### config.mk
export PLATFORM = ihp-sg13g2
export DESIGN_NAME = sn76489_register_decoder_flat
export DESIGN_NICKNAME = d
export VERILOG_FILES = /design/src/rtl/sn76489_register_decoder_pkg.sv /design/src/rtl/sn76489_register_decoder_if.sv /design/src/rtl/sn76489_register_decoder_ready_timer.sv /design/src/rtl/sn76489_register_decoder.sv /design/src/flat_wrapper.sv
export SDC_FILE = /design/constraint.sdc
export NUM_CORES = 1
export LEC_CHECK = 0
export BUFFER_PORTS_ARGS = -buffer_cell sg13g2_buf_2
export CAP_MARGIN = 15
export CORE_ASPECT_RATIO = 1.1
export CORE_UTILIZATION = 54
export DETAILED_ROUTE_END_ITERATION = 10
export PLACE_DENSITY = 0.81
export SETUP_SLACK_MARGIN = 0.4
export SLEW_MARGIN = 20
export SYNTH_ARGS = -nofsm -noshare
export SYNTH_HDL_FRONTEND = slang
export SYNTH_SLANG_ARGS = --single-unit
export TNS_END_PERCENT = 1
### constraint.sdc
create_clock -name clk -period 1 [get_ports clk]
set_input_delay 0.15 -clock clk [delete_from_list [all_inputs] [get_ports clk]]
set_output_delay 0.15 -clock clk [all_outputs]
set_load 0.005 [all_outputs]
### src/rtl/sn76489_register_decoder_pkg.sv
// sn76489_register_decoder_pkg: byte-field positions and latch register indices for the SN76489 writer
package sn76489_pkg;
  localparam int LATCH_BIT = 7;
  localparam int CH_MSB = 6;
  localparam int CH_LSB = 5;
  localparam int TYPE_BIT = 4;
  localparam logic [2:0] TONE0 = 3'd0;
  localparam logic [2:0] VOL0 = 3'd1;
  localparam logic [2:0] TONE1 = 3'd2;
  localparam logic [2:0] VOL1 = 3'd3;
  localparam logic [2:0] TONE2 = 3'd4;
  localparam logic [2:0] VOL2 = 3'd5;
  localparam logic [2:0] NOISE = 3'd6;
  localparam logic [2:0] VOL3 = 3'd7;
endpackage

### src/rtl/sn76489_register_decoder_if.sv
// sn76489_register_decoder_if: CPU write bus (wr strobe, data byte, ready back-pressure)
interface sn76489_register_decoder_if;
  logic wr;
  logic [7:0] data;
  logic ready;
  modport master (output wr, data, input ready);
  modport slave (input wr, data, output ready);
endinterface

### src/rtl/sn76489_register_decoder_ready_timer.sv
// sn76489_ready_timer: holds ready low for READY_CYCLES clocks after each accepted write (start)
module sn76489_ready_timer #(
  parameter int READY_CYCLES = 32
) (
  input  logic clk,
  input  logic reset,
  input  logic start,
  output logic ready
);
  localparam int W = $clog2(READY_CYCLES + 1);
  logic [W-1:0] cnt;
  assign ready = cnt == '0;
  always_ff @(posedge clk) begin
    if (reset) cnt <= '0;
    else if (start) cnt <= W'(READY_CYCLES);
    else if (cnt != '0) cnt <= cnt - 1'b1;
  end
endmodule

### src/rtl/sn76489_register_decoder.sv
// sn76489_register_decoder: splits CPU bytes into latch/data writes and holds the PSG tone, noise and attenuator registers (ready timer under SN76489_READY_EN)
import sn76489_pkg::*;

module sn76489_register_decoder #(
  parameter int READY_CYCLES = 32,
  parameter logic [3:0] ATT_RESET = 4'hF
) (
  input  logic clk,
  input  logic reset,
  sn76489_register_decoder_if.slave bus,
  output logic [9:0] tone0_n,
  output logic [9:0] tone1_n,
  output logic [9:0] tone2_n,
  output logic [2:0] noise_ctrl,
  output logic [3:0] att0,
  output logic [3:0] att1,
  output logic [3:0] att2,
  output logic [3:0] att3,
  output logic noise_reset
);
  logic [2:0][9:0] tone;
  logic [3:0][3:0] att;
  logic [2:0] latch;
  logic accept;
  logic is_latch;
  logic [2:0] tgt;
  if (READY_CYCLES < 1) begin : g_bad_cycles
    $error("READY_CYCLES must be at least 1");
  end
`ifdef SN76489_READY_EN
  sn76489_ready_timer #(.READY_CYCLES(READY_CYCLES)) u_timer (
    .clk(clk),
    .reset(reset),
    .start(accept),
    .ready(bus.ready)
  );
`else
  assign bus.ready = 1'b1;
`endif
  assign accept = bus.wr & bus.ready;
  assign is_latch = bus.data[LATCH_BIT];
  // a latch byte addresses its own register; a data byte reuses the stored latch
  assign tgt = is_latch ? bus.data[CH_MSB:TYPE_BIT] : latch;
  always_ff @(posedge clk) begin
    if (reset) begin
      tone <= '0;
      att <= {4{ATT_RESET}};
      noise_ctrl <= '0;
      latch <= TONE0;
      noise_reset <= 1'b0;
    end else begin
      noise_reset <= accept && tgt == NOISE;
      if (accept) begin
        if (is_latch) latch <= bus.data[CH_MSB:TYPE_BIT];
        if (tgt[0]) att[tgt[2:1]] <= bus.data[3:0];
        else if (tgt == NOISE) noise_ctrl <= bus.data[2:0];
        else if (is_latch) tone[tgt[2:1]][3:0] <= bus.data[3:0];
        else tone[tgt[2:1]][9:4] <= bus.data[5:0];
      end
    end
  end
  assign tone0_n = tone[0];
  assign tone1_n = tone[1];
  assign tone2_n = tone[2];
  assign att0 = att[0];
  assign att1 = att[1];
  assign att2 = att[2];
  assign att3 = att[3];
endmodule

### src/flat_wrapper.sv
// flat-port wrapper written by rule: the top's interface ports become plain ports
module sn76489_register_decoder_flat 
#(
  parameter int READY_CYCLES = 32,
  parameter logic [3:0] ATT_RESET = 4'hF
)
  (clk, reset, tone0_n, tone1_n, tone2_n, noise_ctrl, att0, att1, att2, att3, noise_reset, bus_wr, bus_data, bus_ready);
  sn76489_register_decoder_if bus_i ();
  input  logic clk;
  input  logic reset;
  output logic [9:0] tone0_n;
  output logic [9:0] tone1_n;
  output logic [9:0] tone2_n;
  output logic [2:0] noise_ctrl;
  output logic [3:0] att0;
  output logic [3:0] att1;
  output logic [3:0] att2;
  output logic [3:0] att3;
  output logic noise_reset;
  input wire logic [$bits(bus_i.wr)-1:0] bus_wr;
  input wire logic [$bits(bus_i.data)-1:0] bus_data;
  output wire logic [$bits(bus_i.ready)-1:0] bus_ready;
  assign bus_i.wr = bus_wr;
  assign bus_i.data = bus_data;
  assign bus_ready = bus_i.ready;
  sn76489_register_decoder #(.READY_CYCLES(READY_CYCLES), .ATT_RESET(ATT_RESET)) u_core (.clk(clk), .reset(reset), .bus(bus_i), .tone0_n(tone0_n), .tone1_n(tone1_n), .tone2_n(tone2_n), .noise_ctrl(noise_ctrl), .att0(att0), .att1(att1), .att2(att2), .att3(att3), .noise_reset(noise_reset));
endmodule
# Word-level counts from Yosys, hierarchy flattened
# Cells that the tools add are included.
dict set report totals {
  out_inout_bits 51
  register_bits 53
  inputBits 11
  word_cells 31
}
dict set report op_classes {
  mux 11
  reduce_logical 5
  n_lt_le_gt_ge 2
  n_bitwise 2
  n_eq_ne 1
}
# cell n
set op_table {}
lappend op_table {{bitwise mux 30 bit} 2}
lappend op_table {{demux 10 bit (select 2 bit)} 2}
lappend op_table {{two-way mux 30 bit} 1}
lappend op_table {{bitwise mux 16 bit} 1}
lappend op_table {{two-way mux 10 bit} 1}
lappend op_table {{demux 4 bit (select 2 bit)} 1}
lappend op_table {{two-way mux 4 bit} 2}
lappend op_table {{AND reduction 3 bit} 2}
lappend op_table {{equality test 3 bit (second input constant)} 1}
lappend op_table {{< comparator 2 x 3 -> 1 bit (second input constant)} 1}
lappend op_table {{two-way mux 3 bit} 1}
lappend op_table {{greater-or-equal comparator 2 x 1 -> 1 bit (second input constant)} 1}
lappend op_table {{logical AND 1 bit} 2}
lappend op_table {{inverter 1 bit} 2}
lappend op_table {{AND reduction 2 bit} 1}

# Depth between registers and ports, before layout
# Gate-level depths: netlist of run 1.
dict set report depth {
  word_depth 7
  mapped_depth 6
  depth_no_buf 4
}

# Worst setup path before layout of run 1
# No wires, ideal clock.
dict set report synth_timing {
  path_type {input port to flip-flop}
  start {in bus_data[4]}
  end {reg u_core.att (netlist bit u_core.att0[0])}
  t_required_ns 0.878
  arrival_time_ns 0.763
  path_stages 5
  path_slack_ns 0.115
  n_path_buf 1
  setup_ns 0.122
  path_cell_list {buf_8 mux2_2 and2_2 o21ai_1 mux2_1}
}
dict set report synth_between {
  elab_chain_len 2
}
# item line_no
set synth_lines {}
lappend synth_lines {{from (decl)} flat_wrapper.sv:21} ;# input wire logic [$bits(bus_i.data)-1:0] bus_data;
lappend synth_lines {{two-way mux 3 bit} sn76489_register_decoder.sv:43} ;# assign tgt = is_latch ? bus.data[CH_MSB:TYPE_BIT] : latch;
lappend synth_lines {{AND reduction 2 bit (no line)} -}
lappend synth_lines {{to (signal assigned)} sn76489_register_decoder.sv:47} ;# att <= {4{ATT_RESET}};
lappend synth_lines {{to (signal, indexed assignment)} sn76489_register_decoder.sv:55} ;# if (tgt[0]) att[tgt[2:1]] <= bus.data[3:0];
lappend synth_lines {{to (decl)} sn76489_register_decoder.sv:22} ;# logic [3:0][3:0] att;
# Every way passes these cells.
# A chain may end at the register's enable or synchronous reset.

# Final worst setup path of run 1
dict set report layout_timing {
  start {reg u_core.latch[0]}
  end {reg u_core.att (netlist bit u_core.att0[1])}
}
dict set report layout_between {
  elab_chain_len 2
}
# item line_no
set layout_lines {}
lappend layout_lines {{from (decl)} sn76489_register_decoder.sv:23} ;# logic [2:0] latch;
lappend layout_lines {{from (signal assigned)} sn76489_register_decoder.sv:54} ;# if (is_latch) latch <= bus.data[CH_MSB:TYPE_BIT];
lappend layout_lines {{two-way mux 3 bit} sn76489_register_decoder.sv:43}
lappend layout_lines {{AND reduction 2 bit (no line)} -}
# Every way passes these cells.

==> metrics, run 1 <==
CTS tree done; synthesized area 0.00451 mm^2; Metal2 Track Usage GR 19.1%; Starting Density 57.5%; WS Path Type flop to flop; final hold violation count 0; r2r worst-path depth 5; max-cap viol count 0; DRT iter0 DRCs 125; worst rel slew slack 91.0%; largest net degree at the start of global routing 9; placed cell count 360; final WL 8.31 mm; # clock sinks 53; Clock Root Buffer buf_4; fin crit period 0.912 ns; Metal4 wire len 149 um; Metal4 usage 0%; wl on Metal2 4.88 mm; Worst-Skew Late Latency 0.23 ns; CP Data Arrival Time 1.03 ns; WP data required 1.12 ns; Max stage delay on crit path 0.20 ns; mean post-synth cell area 19.4 um^2; Place WS -0.0548 ns; # setup viols final 0; row count 24; fin. max-slew vios 0; Cells after Synth 232; crit path launch type flop; PnR worst setup slack 0.0876 ns; Non-Filler Instances 379; hold path depth 3; crit-path max FO 4; routed length on Metal3 3.28 mm; status finished clean; dpl hpwl 6.59 mm; Worst Path Buf+Inv 1; fin crit share 91.2%; largest cells by area after synthesis dfrbpq_1 58%, mux2_1 11%, a21oi_1 4.4%, nand2_1 4.2%, nand2b_1 4.0%; max-fanout violation count 0; hold buffers post-CTS 0; f_max 1.10 GHz; family with the most delay on the worst path multiplexers; TritonCTS Buffers 9; DR vias 1887; Final Skew 0.00406 ns; Ys Warns 1; Leak 161 nW; H-tree depth 3; n_diodes 0; power per cell area 669 mW/mm^2; DR vias/cell 4.98; GPL Wtd Cong 0.499; IO buf count 60; Final Net Count 389; global-route wire length before repair 12.4 mm; Layout area overhead 28.4%; Tap Count 0; Die Y 131 um; # DRC 0; Critical Path End Type flop; share of cells above drive strength 1 25.6%; reg2reg setup slack 0.09 ns; Metal3 GRT Util 10.2%; RSZ-0062 raised after global routing true; Slew @ Worst Pin 0.225 ns; post-synthesis register bit count 53; worst hold path startpoint bus_wr; Reg clk slew, reported paths 0.05 ns; grt ovf 0; routed len/inst 21.9 um; clock buffer depth 2; I/O pin count 62; fill cell count 364; CP Cell Sequence mux2_2 -> and2_2 -> o21ai_1 -> buf_2 -> mux2_1; core box area 0.00784 mm^2; r2r endpoint u_core.att0[1]$_SDFFE_PP1P_; CP max-delay cell dfrbpq_2; gr usage total 7.14%; Distinct cells, synth 26; die area 0.0160 mm^2; worst vdd rail ir drop 0.00523 V; antenna-violating nets left 0; post-synth top area cell dfrbpq_1; share of the yosys chip area belonging to registers 57.6%; DRT Pass-1 Iters 4; r2r startpoint u_core.latch[0]$_SDFFE_PP0P_; grt peak-use layer Metal2; Die Span X 122 um; Yosys top cell area share 57.6%; via count of the first global-routing pass 1872; initial antenna violation count 0; Hold Path End u_core.latch[0]$_SDFFE_PP0P_; worst min-delay path class input port to flop
[layout by cell type, fill, tap and decap left out, types with 2 or more instances in the layout]
master    synthesis  final
nand2_1          26     26
buf_4             2     10
nor2b_1          18     18
nor3_2            4      4
buf_1             7     22
nor2_1            6      6
buf_8             2      4
nand3_1           6      6
mux2_1           28     28
buf_2             1     67
nand2b_1         20     20
inv_1             1      4
o21ai_1           3      3
tiehi             1     54
dfrbpq_2          0      3
mux2_2            2      2
and2_2            1      2
nand2_2           2      2
a21oi_1          22     22
or2_1            20     20
dfrbpq_1         53     50
[power by group]
part | switching [W] | internal, W
logic | 0.000140 | 0.000120
clock network | 0.000432 | 0.000341
registers | 0.0000155 | 0.00282
[per-stage QoR]
step | hold slack [ns] | total power, W | instance area (um^2) | setup TNS [ns] | util (%)
2_1_floorplan | 0.256 | 0.00303 | 4920 | 0 | -
3_3_place_gp | 0.291 | 0.00311 | 5560 | -0.0411 | 70.9
3_5_place_dp | 0.295 | 0.00312 | 5560 | -0.338 | 70.9
4_1_cts | 0.115 | 0.00389 | 5770 | 0 | 73.7
5_1_grt | 0.116 | 0.00399 | 5790 | 0 | 73.8
6_report | 0.123 | 0.00387 | 5790 | 0 | 73.8
[synthesized netlist by cell type]
cell type,n
or2_1,20
buf_4,2
nor3_2,4
nand2b_2,1
inv_1,1
mux2_1,28
mux2_2,2
nor2b_1,18
buf_8,2
and2_1,2
and3_1,1
nand2b_1,20
nand2_1,26
nand2_2,2
nand3_1,6
a21oi_1,22
a22oi_1,1
o21ai_1,3
tiehi,1
dfrbpq_1,53
buf_1,7
and2_2,1
buf_2,1
nor3_1,1
nor2b_2,1
nor2_1,6
[tightest hold or removal path: stages]
cell,delay (ns)
buf_2,0.08
nor2_1,0.06
nor3_1,0.04
[repair_timing]
action	CTS	global route
gates resized for setup	9	0
hold endpoints to repair	0	0
endpoints found under the setup margin	101	101
pin swaps	3	1
setup buffers	5	2
[worst max path at each step]
stage                                             from                     endpoint  slack, ns  cells past startpoint
after CTS                 u_core.latch[0]$_SDFFE_PP0P_  u_core.att2[2]$_SDFFE_PP1P_        0.1                      5
final                     u_core.latch[0]$_SDFFE_PP0P_  u_core.att0[1]$_SDFFE_PP1P_       0.09                      5
after global routing      u_core.latch[2]$_SDFFE_PP0P_  u_core.att0[0]$_SDFFE_PP1P_       0.04                      5
after global placement                     bus_data[7]  u_core.att0[1]$_SDFFE_PP1P_     -0.009                      5
after floorplan                            bus_data[4]  u_core.att0[0]$_SDFFE_PP1P_       0.13                      5
after detailed placement                   bus_data[7]  u_core.att0[1]$_SDFFE_PP1P_      -0.05                      5
[sequential cells by signal, summed over array words and instances, names as in the netlist]
signal / cells
u_core.noise_reset: 1
u_core.att2: 4
u_core.tone1_n: 10
u_core.att1: 4
u_core.tone2_n: 10
u_core.noise_ctrl: 3
u_core.tone0_n: 10
u_core.latch: 3
u_core.att0: 4
u_core.att3: 4
[final cells by class]
type                            instances  area [um^2]  share of cell area, %
Clock buffer                            9          131                   2.26
Clock inverter                          3         16.3                  0.282
Inverter                                1         5.44                 0.0940
Multi-Input combinational cell        165         1770                   30.5
Sequential cell                        53         2600                   45.0
Tie cell                               54          392                   6.77
Timing Repair Buffer                   94          876                   15.1
[per-layer routing]
metal | up-vias | part of all wire, %
Metal2 | 806 | 59
Metal3 | 30 | 40
Metal5 | - | 0
Metal4 | 0 | 1.8
Metal1 | 1051 | -
[cells by family (layout without fill, tap and decap cells)]
kind of cell | Yosys count | in the layout | synth area share (%)
flip-flops | 53 | 53 | 57.6
multiplexers | 30 | 30 | 12.2
other | 1 | 54 | 0.161
AO/OA/AOI/OAI | 26 | 26 | 5.27
AND/OR/NAND/NOR | 109 | 109 | 21.7
buffers and inverters | 13 | 107 | 3.14
Power figures use the tool's default switching activity.
==> run 2, diff against run 1 <==
--- a/config.mk
+++ b/config.mk
@@ -10,2 +10,3 @@
 export CORE_ASPECT_RATIO = 1.1
+export CORE_MARGIN = 20
 export CORE_UTILIZATION = 54
--- a/constraint.sdc
+++ b/constraint.sdc
@@ -3,2 +3,2 @@
 set_output_delay 0.15 -clock clk [all_outputs]
-set_load 0.005 [all_outputs]
+set_load 0.02 [all_outputs]
==> run 2 against run 1 <==
Compared with the run above:
- global-route usage is essentially flat
- combinational power grew 9.3%
- cell area grew 0.13%
- register-to-register slack is essentially flat
- hold slack gained 0.024 ns
- sequential power is essentially flat
- cell count shrank 0.53%
- largest power group unchanged
==> metrics, run 2 (synthesized netlist as in run 1, its figures left out) <==
routed len/inst 23.3 um; most frequent cells in the layout 65 x buf_2, 54 x tiehi, 50 x dfrbpq_1; largest net degree at the start of global routing 9; share of cells above drive strength 1 26.3%; crit-path max FO 4; status finished clean; Max stage delay on crit path 0.21 ns; CTS tree done; final hold violation count 0; Final Skew 0.00368 ns; CP max-delay cell dfrbpq_2; wl on Metal2 5.16 mm; Overall Power 0.00390 W; GPL Wtd Cong 0.509; Worst-Skew Late Latency 0.23 ns; worst hold slack 0.147 ns; antenna-violating nets left 0; # DRC 0; commonest non-fill, non-tap cell in the layout buf_2; core box area 0.00788 mm^2; # clock sinks 53; WS Path Type flop to flop; f_max 1.09 GHz; die area 0.0173 mm^2; CP Cell Sequence mux2_2 -> and2_2 -> o21ai_1 -> buf_2 -> mux2_1; Clock Root Buffer buf_4; fin crit period 0.920 ns; Reg clk slew, reported paths 0.05 ns; RSZ-0062 raised after global routing true; TritonCTS Buffers 9; worst min-delay path class input port to flop; Critical Path End Type flop; grt ovf 0; Layout area overhead 28.5%; fin. max-slew vios 0; max-cap viol count 0; DR vias/cell 5.09; crit path launch type flop; post-layout util 73.5%; worst vdd rail ir drop 0.00827 V; hold buffers post-CTS 0; final WL 8.79 mm; Final Net Count 387; PnR worst setup slack 0.0803 ns; # setup viols final 0; Metal4 wire len 177 um; Tap Count 0; DRT Pass-1 Iters 4; clock buffer depth 2; row count 24; I/O pin count 62; CP Data Arrival Time 1.04 ns; H-tree depth 3; global-route wire length before repair 13.0 mm; Die Span X 127 um; Place WS -0.0450 ns; dpl hpwl 7.01 mm; hold path depth 3; WP data required 1.12 ns; r2r worst-path depth 5; max-fanout violation count 0; worst rel slew slack 90.2%; via count of the first global-routing pass 1942; routed length on Metal3 3.40 mm; DRT iter0 DRCs 123; Slew @ Worst Pin 0.246 ns; fin crit share 92.0%; setup tns final 0 ns; n_diodes 0; gr usage total 7.11%; Leak 164 nW; power per cell area 672 mW/mm^2; Die Y 136 um; initial antenna violation count 0; Starting Density 57.2%; IO buf count 60; DR vias 1918
-- run 2: cell count changes in the layout (fill, tap and decap cells not counted), sizes merged --
cell	delta
buf	-2
-- run 2: timing repair --
item                                    in CTS  in global routing
pin swaps                                    4                  4
resized for setup                            4                  4
endpoints found under the setup margin     101                101
cloned                                       0                  0
setup buffers                                2                  4
-- run 2: worst max-delay path, delay by kind of cell, from the launching register on --
kind,cells,cell delay [ns]
AO/OA/AOI/OAI,1,0.05
multiplexers,2,0.31
buffers and inverters,1,0.13
flip-flops,1,0.21
AND/OR/NAND/NOR,1,0.11
-- run 2: path summary, 6_finish.rpt --
check / end / slack [ns] / from
setup reg to reg: u_core.att0[0]$_SDFFE_PP1P_ / 0.08 / u_core.latch[0]$_SDFFE_PP0P_
hold reg to reg: u_core.tone2_n[0]$_SDFFE_PP0P_ / 0.30 / u_core.tone2_n[0]$_SDFFE_PP0P_
hold / removal: u_core.latch[2]$_SDFFE_PP0P_ / 0.15 / bus_data[6]
setup / recovery: u_core.att0[0]$_SDFFE_PP1P_ / 0.08 / u_core.latch[0]$_SDFFE_PP0P_
-- run 2: per-layer routing --
metal / GRT usage (%) / vias to the layer above / part of all wire [%]
Metal2: 20.1 / 837 / 59
Metal3: 9.77 / 34 / 39
Metal4: 0 / 4 / 2.0
Metal5: 0 / - / 0.48
Metal1: - / 1043 / -
-- run 2: power by group --
| part | total (W) | internal [W] | switching, W |
|---|---|---|---|
| clock network | 0.000773 | 0.000341 | 0.000433 |
| logic | 0.000283 | 0.000121 | 0.000162 |
| registers | 0.00284 | 0.00282 | 0.0000166 |
| total | 0.00390 | 0.00328 | 0.000611 |
-- run 2: final cells by class --
cell class,count,area [um^2]
Clock inverter,3,16.3
Multi-Input combinational cell,165,1780
Inverter,1,5.44
Fill cell,356,2090
Clock buffer,9,131
Timing Repair Buffer,92,873
Sequential cell,53,2600
Tie cell,54,392
-- run 2: stage by stage --
| step | cell area, um^2 | cells |
|---|---|---|
| after floorplan | 4920 | 285 |
| after global placement | 5580 | 359 |
| final | 5800 | 377 |
| after CTS | 5750 | 373 |
| after global routing | 5800 | 377 |
| after detailed placement | 5580 | 359 |
==> run 3, diff against run 2 <==
- ABC_AREA: default -> 1
- BUFFER_PORTS_ARGS: -buffer_cell sg13g2_buf_2 -> -buffer_cell sg13g2_buf_4
- CORE_UTILIZATION: 54 -> 55
- PLACE_DENSITY: 0.81 -> 0.82
- SLEW_MARGIN: 20 -> 5
==> run 3 against run 2 <==
Compared with the run above:
- the flow now finishes with violations (setup timing)
- critical path depth rose by 5
- wire length rose by 28%
- clock skew rose by 0.0044 ns
- cell count is 32% higher
- synthesized cell count rose by 42%
- sequential power is 3% higher
- critical path type unchanged
==> metrics, run 3 <==
status finished with violations; failing checks setup timing; max-cap viol count 0; Clock power frac 18.7%; worst vdd rail ir drop 0.00328 V; grt ovf 0; Combinational Power Share 13.5%; Worst-Skew Late Latency 0.23 ns; routed length on Metal3 4.27 mm; sw power 0.000806 W; sequential share of power 67.8%; antenna-violating nets left 0; area occupied by multi-input gates 0.00198 mm^2; Leak 140 nW; worst hold slack 0.0592 ns; Slew @ Worst Pin 0.201 ns; PnR worst setup slack -0.0527 ns; ys flop type dfrbpq_1; DR vias/cell 5.23; worst min-delay path class input port to flop; Hold Path End u_core.tone0_n[5]$_SDFFE_PP0P_; global-route wire length before repair 17.0 mm; max-fanout violation count 0; via count of the first global-routing pass 2606; setup tns final -0.474 ns; share of the yosys chip area belonging to registers 54.5%; n_diodes 0; Tap Count 0; WS Path Type flop to flop; Final Net Count 509; r2r worst-path depth 10; Starting Density 57.1%; mean post-synth cell area 14.5 um^2; largest cells by area after synthesis dfrbpq_1 54%, nand2_1 13%, nand3_1 8.2%, nor2_1 8.1%, a21oi_1 3.8%; WP data required 1.11 ns; Ys Warns 1; share of cells above drive strength 1 39.9%; post-synthesis register bit count 53; # clock sinks 53; post-synth top area cell dfrbpq_1; RSZ-0062 raised after global routing true; Layout area overhead 54.0%; synthesized area 0.00477 mm^2; Commonest cells post-synth 83 x nand2_1, 53 x dfrbpq_1, 53 x nor2_1; r2r startpoint u_core.latch[1]$_SDFFE_PP0P_; # DRC 0; r2r endpoint u_core.tone2_n[9]$_SDFFE_PP0P_; clock buffer depth 2; Metal4 wire len 585 um; CP Data Arrival Time 1.16 ns; Reg clk slew, reported paths 0.06 ns; power per cell area 587 mW/mm^2; Pint 0.00350 W; Yosys top cell area share 54.5%; switching share of power 18.7%; worst hold path startpoint reset; largest net degree at the start of global routing 9; gr usage total 8.55%; dpl hpwl 8.14 mm; register area 0.00269 mm^2; fin crit share 105%; Final Skew 0.00810 ns; DRT iter0 DRCs 194; CP startpoint u_core.latch[1]$_SDFFE_PP0P_; most numerous cell in the Yosys netlist nand2_1; initial antenna violation count 0; core box area 0.00835 mm^2; GPL Wtd Cong 0.499; DR vias 2609; fill cell count 278; die area 0.0177 mm^2; IO buf count 60; CTS tree done; DRT Pass-1 Iters 4; crit-path max FO 3; row count 25; TritonCTS Buffers 9; wl on Metal2 6.35 mm; hold path depth 2; final WL 11.2 mm; final hold violation count 0; crit path launch type flop; I/O pin count 62; f_max 0.950 GHz; most frequent cells in the layout 57 x nand2_1, 56 x buf_8, 54 x tiehi; reg2reg setup slack -0.05 ns; fin. max-slew vios 0; commonest non-fill, non-tap cell in the layout nand2_1; routed len/inst 22.5 um; worst rel slew slack 92.0%; Cells after Synth 329; H-tree depth 3; # setup viols final 20; Clock Root Buffer buf_4; Critical Path End Type flop; fin crit period 1.05 ns; Die Y 138 um; Distinct cells, synth 19; Die Span X 129 um
==> run 3: cell type report <==
| type | count | area share, % |
|---|---|---|
| clock buffer | 9 | 1.78 |
| multi-input combinational | 226 | 27.0 |
| tie | 54 | 5.34 |
| timing repair buffer | 120 | 26.3 |
| sequential | 53 | 36.6 |
| inverter | 34 | 2.72 |
| clock inverter | 3 | 0.222 |
==> run 3: cell families (layout without fill, tap and decap cells) <==
group / after synthesis / after routing / synth area share (%)
and+or+nand+nor: 197 / 197 / 32.9
AOI/OAI and AO/OA: 29 / 29 / 5.52
DFF: 53 / 53 / 54.5
other: 1 / 54 / 0.152
buffers and inverters: 49 / 166 / 6.93
==> run 3: layer usage <==
metal   share of wire (%)  track usage [%]  vias to the layer above
Metal3                 38             12.0                       92
Metal2                 57             23.0                     1157
Metal4                5.2            0.255                        2
Metal1                  -                -                     1358
Metal5              0.062                0                        -
==> run 3: power groups by stage <==
stage | combinational (W) | clock, W | sequential (W)
6_report | 0.000582 | 0.000806 | 0.00292
5_1_grt | 0.000628 | 0.000901 | 0.00292
4_1_cts | 0.000534 | 0.000812 | 0.00292
3_5_place_dp | 0.000438 | 0 | 0.00293
3_3_place_gp | 0.000426 | 0 | 0.00292
2_1_floorplan | 0.000190 | 0 | 0.00295
==> run 3: metrics by stage <==
step	cell area (um^2)	setup WS [ns]	power [W]	util [%]	cells
3_5_place_dp	6360	-0.0770	0.00336	76.2	482
3_3_place_gp	6360	-0.0481	0.00335	76.2	482
5_1_grt	7340	-0.116	0.00445	87.9	499
4_1_cts	7200	-0.0162	0.00426	86.3	499
6_report	7340	-0.0527	0.00431	87.9	499
2_1_floorplan	5150	0.0655	0.00314	-	382
==> run 3: timing repair <==
| item | 4_1_cts | 5_1_grt |
|---|---|---|
| resized for setup | 132 | 26 |
| hold buffers | 0 | 0 |
| setup endpoints to repair | 103 | 103 |
| setup buffers | 5 | 0 |
| pin swaps | 26 | 18 |
==> run 3: how the worst max path moves through the flow <==
stage,end,cells after the start
after global routing,u_core.att3[3]$_SDFFE_PP1P_,6
final,u_core.tone2_n[9]$_SDFFE_PP0P_,10
after detailed placement,u_core.att2[1]$_SDFFE_PP1P_,8
after CTS,u_core.tone2_n[7]$_SDFFE_PP0P_,9
after global placement,u_core.tone2_n[5]$_SDFFE_PP0P_,11
after floorplan,u_core.tone1_n[6]$_SDFFE_PP0P_,9
==> run 3: worst max-delay path: stages (launching register included) <==
cell	delay, ns
dfrbpq_2	0.20
inv_4	0.03
buf_8	0.06
nand2_2	0.06
buf_1	0.09
nor2_2	0.07
nand3_1	0.16
buf_1	0.13
nand2_1	0.04
nand2_1	0.04
nor2_1	0.05
